## config.mk

```make
export PLATFORM = ihp-sg13g2
export DESIGN_NAME = imem_loader
export DESIGN_NICKNAME = d
export VERILOG_FILES = /design/src/rtl/imem_loader.sv
export SDC_FILE = /design/constraint.sdc
export NUM_CORES = 1
export LEC_CHECK = 0
export CAP_MARGIN = 5
export CORE_MARGIN = 20
export CORE_UTILIZATION = 55
export DETAILED_ROUTE_END_ITERATION = 10
export DONT_BUFFER_PORTS = 1
export PLACE_DENSITY = 0.85
export RECOVER_POWER = 25
export SLEW_MARGIN = 10
export SYNTH_ARGS = -nofsm -noshare
export SYNTH_HDL_FRONTEND = slang
export SYNTH_SLANG_ARGS = --single-unit
```

## constraint.sdc

```tcl
create_clock -name i_clk -period 1.7 [get_ports i_clk]
set_clock_uncertainty 0.1 [all_clocks]
set_input_delay 0.085 -clock i_clk [delete_from_list [all_inputs] [get_ports i_clk]]
set_output_delay 0.085 -clock i_clk [all_outputs]
set_load 0.02 [all_outputs]
```

## src/rtl/imem_loader.sv

```systemverilog
// rtl/imem_loader.sv - byte-stream boot loader that writes a checksummed image into instruction memory
module imem_loader #(
   parameter int          MAX_WORDS = 256,
   parameter logic [31:0] BASE_ADDR = 32'h0000_0000
) (
   input  logic        i_clk,
   input  logic        i_reset,
   input  logic        i_rx_valid,
   input  logic [7:0]  i_rx_data,
   output logic        o_imem_we,
   output logic [31:0] o_imem_addr,
   output logic [31:0] o_imem_wdata,
   output logic        o_core_resetn,
   output logic        o_busy,
   output logic        o_done,
   output logic        o_error,
   output logic [15:0] o_word_count
);

   typedef enum logic [2:0] {
      S_IDLE, S_LEN_LO, S_LEN_HI, S_DATA, S_CSUM, S_DONE, S_ERROR
   } state_t;

   localparam logic [16:0] MAX_LEN = 17'(MAX_WORDS);

   state_t      state;
   logic [7:0]  len_lo;
   logic [7:0]  csum;
   logic [15:0] len;
   logic [15:0] word_idx;
   logic [1:0]  lane;
   logic [23:0] word_buf;
   logic [15:0] rx_len;

   assign rx_len = {i_rx_data, len_lo};

   always_ff @(posedge i_clk) begin
      if (i_reset) begin
         state         <= S_IDLE;
         len_lo        <= 8'h00;
         csum          <= 8'h00;
         len           <= 16'h0000;
         word_idx      <= 16'h0000;
         lane          <= 2'd0;
         word_buf      <= 24'h000000;
         o_imem_we     <= 1'b0;
         o_imem_addr   <= BASE_ADDR;
         o_imem_wdata  <= 32'h0000_0000;
         o_core_resetn <= 1'b0;
         o_busy        <= 1'b0;
         o_done        <= 1'b0;
         o_error       <= 1'b0;
         o_word_count  <= 16'h0000;
      end else begin
         o_imem_we <= 1'b0;
         if (i_rx_valid) begin
            case (state)
               S_IDLE, S_ERROR: begin
                  if (i_rx_data == 8'hA5) begin
                     state        <= S_LEN_LO;
                     o_error      <= 1'b0;
                     o_busy       <= 1'b1;
                     o_word_count <= 16'h0000;
                     csum         <= 8'h00;
                     lane         <= 2'd0;
                     word_idx     <= 16'h0000;
                  end
               end
               S_LEN_LO: begin
                  len_lo <= i_rx_data;
                  csum   <= csum ^ i_rx_data;
                  state  <= S_LEN_HI;
               end
               S_LEN_HI: begin
                  len  <= rx_len;
                  csum <= csum ^ i_rx_data;
                  if ({1'b0, rx_len} > MAX_LEN) begin
                     state   <= S_ERROR;
                     o_error <= 1'b1;
                     o_busy  <= 1'b0;
                  end else if (rx_len == 16'h0000) begin
                     state <= S_CSUM;
                  end else begin
                     state <= S_DATA;
                  end
               end
               S_DATA: begin
                  // Little-endian: bytes shift in from the top so byte 0 ends up in [7:0].
                  csum     <= csum ^ i_rx_data;
                  lane     <= lane + 2'd1;
                  word_buf <= {i_rx_data, word_buf[23:8]};
                  if (lane == 2'd3) begin
                     o_imem_we    <= 1'b1;
                     o_imem_wdata <= {i_rx_data, word_buf};
                     o_imem_addr  <= BASE_ADDR + {14'h0000, word_idx, 2'b00};
                     o_word_count <= word_idx + 16'd1;
                     word_idx     <= word_idx + 16'd1;
                     if (word_idx == len - 16'd1)
                        state <= S_CSUM;
                  end
               end
               S_CSUM: begin
                  o_busy <= 1'b0;
                  if (i_rx_data == csum) begin
                     state         <= S_DONE;
                     o_done        <= 1'b1;
                     o_core_resetn <= 1'b1;
                  end else begin
                     state   <= S_ERROR;
                     o_error <= 1'b1;
                  end
               end
               S_DONE: begin
               end
               default: state <= S_IDLE;
            endcase
         end
      end
   end

endmodule

```

==> results.py <==
metrics = {
    "setup_path": {
        "r2r-end": "o_imem_addr[6]",
        "end_kind": "flop",
        "worstPathArrival_ps": 1770,
        "cp.depth": 9,
        "critPathMaxFanout": 6,
        "crit_buf_inv": 4,
        "setup.worst_path.class": "flop to flop",
        "critPathSlowestCell": "dlygate4sd3_1",
        "ff2ff_setup_slack_ps": 70,
        "required_ps": 1850,
        "r2r_start": "state[2]",
        "cp_cell_sequence": "buf_2 -> nor2b_2 -> nand3_1 -> buf_1 -> nor2_2 -> buf_2 -> nand2_1 -> a21oi_1 -> dlygate4sd3_1",
        "slowest_delay_ps": 390,
        "r2r_cells": 9,
        "critPathTopFamily": "buffers and inverters",
        "cp-start-kind": "flop",
        "crit_top_cell": "buf_2",
    },
    "logic_synthesis": {
        "synth.cell_area_sq_um": 12070,
        "yosysSeqAreaShare_pct": 52.35,
        "synthFlopType": "dfrbpq_1",
        "yosysWarnings": 1,
        "synth_cell_types": 35,
        "syn_inst": 763,
        "avgSynthCellArea_sq_um": 15.82,
        "ys_ff_latch": 129,
    },
    "hold_path": {
        "worstHoldPathCells": 6,
        "hold_path.class": "input port to flop",
        "hold_path_end": "o_error",
        "hp-start": "i_rx_data[3]",
    },
    "clock_network": {
        "cts.clk_slew.worst_paths_ps": 20,
        "cts_max_path_buffers": 3,
        "h-tree-depth": 5,
        "cts_buffers": 49,
        "cts_tree": "built",
        "insertion_delay_ps": 370,
        "cts-root-buf": "buf_8",
        "cts.sinks": 129,
    },
    "sta": {
        "finalCritPeriodShare_pct": 95.71,
        "tightest_slew_ps": 301.9,
        "drv_fanout": 2,
        "max_slew_margin_pct": 87.96,
        "drv_slew": 0,
        "hold_viol": 0,
        "fin_crit_ps": 1627,
        "clock.fmax_mhz": 614.6,
        "setup_violations": 0,
        "rsz0062_at_grt": "yes",
    },
    "pwr": {
        "power_uw": 8576,
        "power.leakage_uw": 0.4736,
        "peakVddDrop_v": 0.007948,
        "power_density_nw_per_um2": 559.9,
    },
    "routing": {
        "drtIter0Drc": 337,
        "ant_nets": 0,
        "dr.pass1.iters": 5,
        "vias_per_cell": 5.803,
        "wl_mm": 25.65,
        "vias": 5774,
        "wl_per_cell_microns": 25.77,
        "drc": 0,
    },
    "floorplan": {
        "coreArea_sq_um": 21240,
        "die_width_microns": 188.1,
        "tapCellCount": 0,
        "fp-row-count": 38,
        "fp.dieH_microns": 188.1,
        "io_pins": 96,
        "start_util_pct": 56.84,
        "die_area_sq_um": 35400,
    },
    "status": {
        "status": "finished, violations left",
        "violations": "max-fanout violations",
    },
    "placed_design": {
        "hpwl_mm": 16.94,
        "gp_congestion": 0.5353,
        "port_buffers": 0,
    },
    "cells_and_area": {
        "final_util_pct": 72.13,
        "drive_gt1_share_pct": 8.945,
        "antenna_cells": 0,
        "area_growth_pct": 26.89,
        "final_nets": 1007,
    },
    "job": {
        "cap_violations": 0,
    },
    "global_route": {
        "overflow": 0,
        "grt_pass1_vias": 5653,
        "grt_max_degree": 116,
        "antenna_found_initial": 0,
        "grt_pass1_wl_mm": 39.54,
        "grtUsageTotal_pct": 9.714,
    },
}
## sequential cells by signal, indices dropped and copies added, names as in the netlist
register      flops
state             3
csum              8
len_lo            8
word_buf         24
o_imem_wdata     32
o_done            1
o_busy            1
o_imem_we         1
word_idx         16
lane              2
o_imem_addr      16
o_error           1
len              16
## cells in the final DEF, fill, tap and decap left out, drive strengths merged, types with 8 or more instances in the layout
cell,count
nand2,210
dfrbpq,129
tiehi,129
buf,124
a21oi,108
nor2,46
dlygate4sd3,45
nor2b,25
o21ai,21
xnor2,19
tielo,16
nand4,12
a22oi,12
xor2,12
nand3,11
nor3,11
inv,10
a221oi,8
## logic make-up after synthesis
group,Yosys count,share of synthesized area [%]
multiplexers,5,0.7516
AND/OR/NAND/NOR,353,24.05
buffers and inverters,92,6.824
XOR/XNOR,31,3.728
other,2,0.1203
flip-flops,129,52.35
AO/OA/AOI/OAI,151,12.17
## worst reg2reg max path, stage by stage, from the launching register on
cell and delay, ps:
dfrbpq_1 200, buf_2 120, nor2b_2 90, nand3_1 130, buf_1 120, nor2_2 90, buf_2 130, nand2_1 60
a21oi_1 90, dlygate4sd3_1 390
## power by group
group,switching [uW],internal [uW]
registers,31.2,4180
logic,278,172
clock network,1130,2790
## through the flow
| stage | setup WS (ps) | hold slack, ps | instance area (sq um) | instances | TNS [ps] |
|---|---|---|---|---|---|
| 2_1_floorplan | 99.78 | 164.0 | 13110 | 906 | 0 |
| 3_3_place_gp | 87.86 | 81.11 | 12880 | 887 | 0 |
| 3_5_place_dp | 62.26 | 84.18 | 12880 | 887 | 0 |
| 4_1_cts | 12.16 | -305.0 | 15140 | 983 | 0 |
| 5_1_grt | -17.97 | 38.03 | 15320 | 995 | -41.61 |
| 6_report | 73.00 | 33.12 | 15320 | 995 | 0 |
## Yosys cell counts (2+ instances only)
library cell	instances	share of area, %
nor4_1	4	0.36
a22oi_1	12	1.1
nand2b_1	3	0.23
or2_1	4	0.30
nand2_1	210	13
and2_1	7	0.53
a21oi_1	103	7.7
xor2_1	12	1.4
nor2b_1	24	1.8
dfrbpq_1	129	52
a21o_1	2	0.21
o21ai_1	21	1.6
nor2_1	46	2.8
nor3_2	3	0.41
nor3_1	8	0.60
or4_1	4	0.48
buf_4	10	1.2
nand4_1	12	1.1
xnor2_1	19	2.3
a21oi_2	5	0.60
inv_1	9	0.41
mux2_1	5	0.75
buf_1	66	4.0
nand3_1	11	0.83
nor4_2	3	0.54
or3_1	5	0.53
and4_1	2	0.24
and3_1	5	0.53
buf_8	6	1.2
a221oi_1	8	0.96
## layout make-up
class | instances | area [sq um]
repair buffers | 122 | 1452
tie cells | 145 | 1052
clock inverters | 1 | 5.443
clock buffers | 49 | 1504
flip-flops and latches | 129 | 6320
fillers | 929 | 5919
multi-input cells | 540 | 4935
inverters | 9 | 48.99
## what timing repair did
item / CTS / global route
setup endpoints to repair: 0 / 46
hold buffers: 46 / 2
resized for setup: 0 / 15
hold endpoints to repair: 117 / 78
setup buffers: 0 / 10
## worst max-delay path by stage
stage	startpoint	endpoint	slack, ps
after floorplan	state[0]	word_idx[14]	100
after global placement	len[0]	state[0]	90
after detailed placement	len[0]	state[2]	60
after CTS	state[2]	word_buf[0]	10
after global routing	state[2]	o_imem_addr[8]	-20
final	state[2]	o_imem_addr[6]	70
## layer usage
layer	GRT usage (%)	wire length [microns]	vias up
Metal5	0	12	-
Metal3	13.96	10590	177
Metal4	0.3771	1096	4
Metal1	-	-	2943
Metal2	25.96	13940	2650
Note: power is estimated with default switching activity, not from simulation.
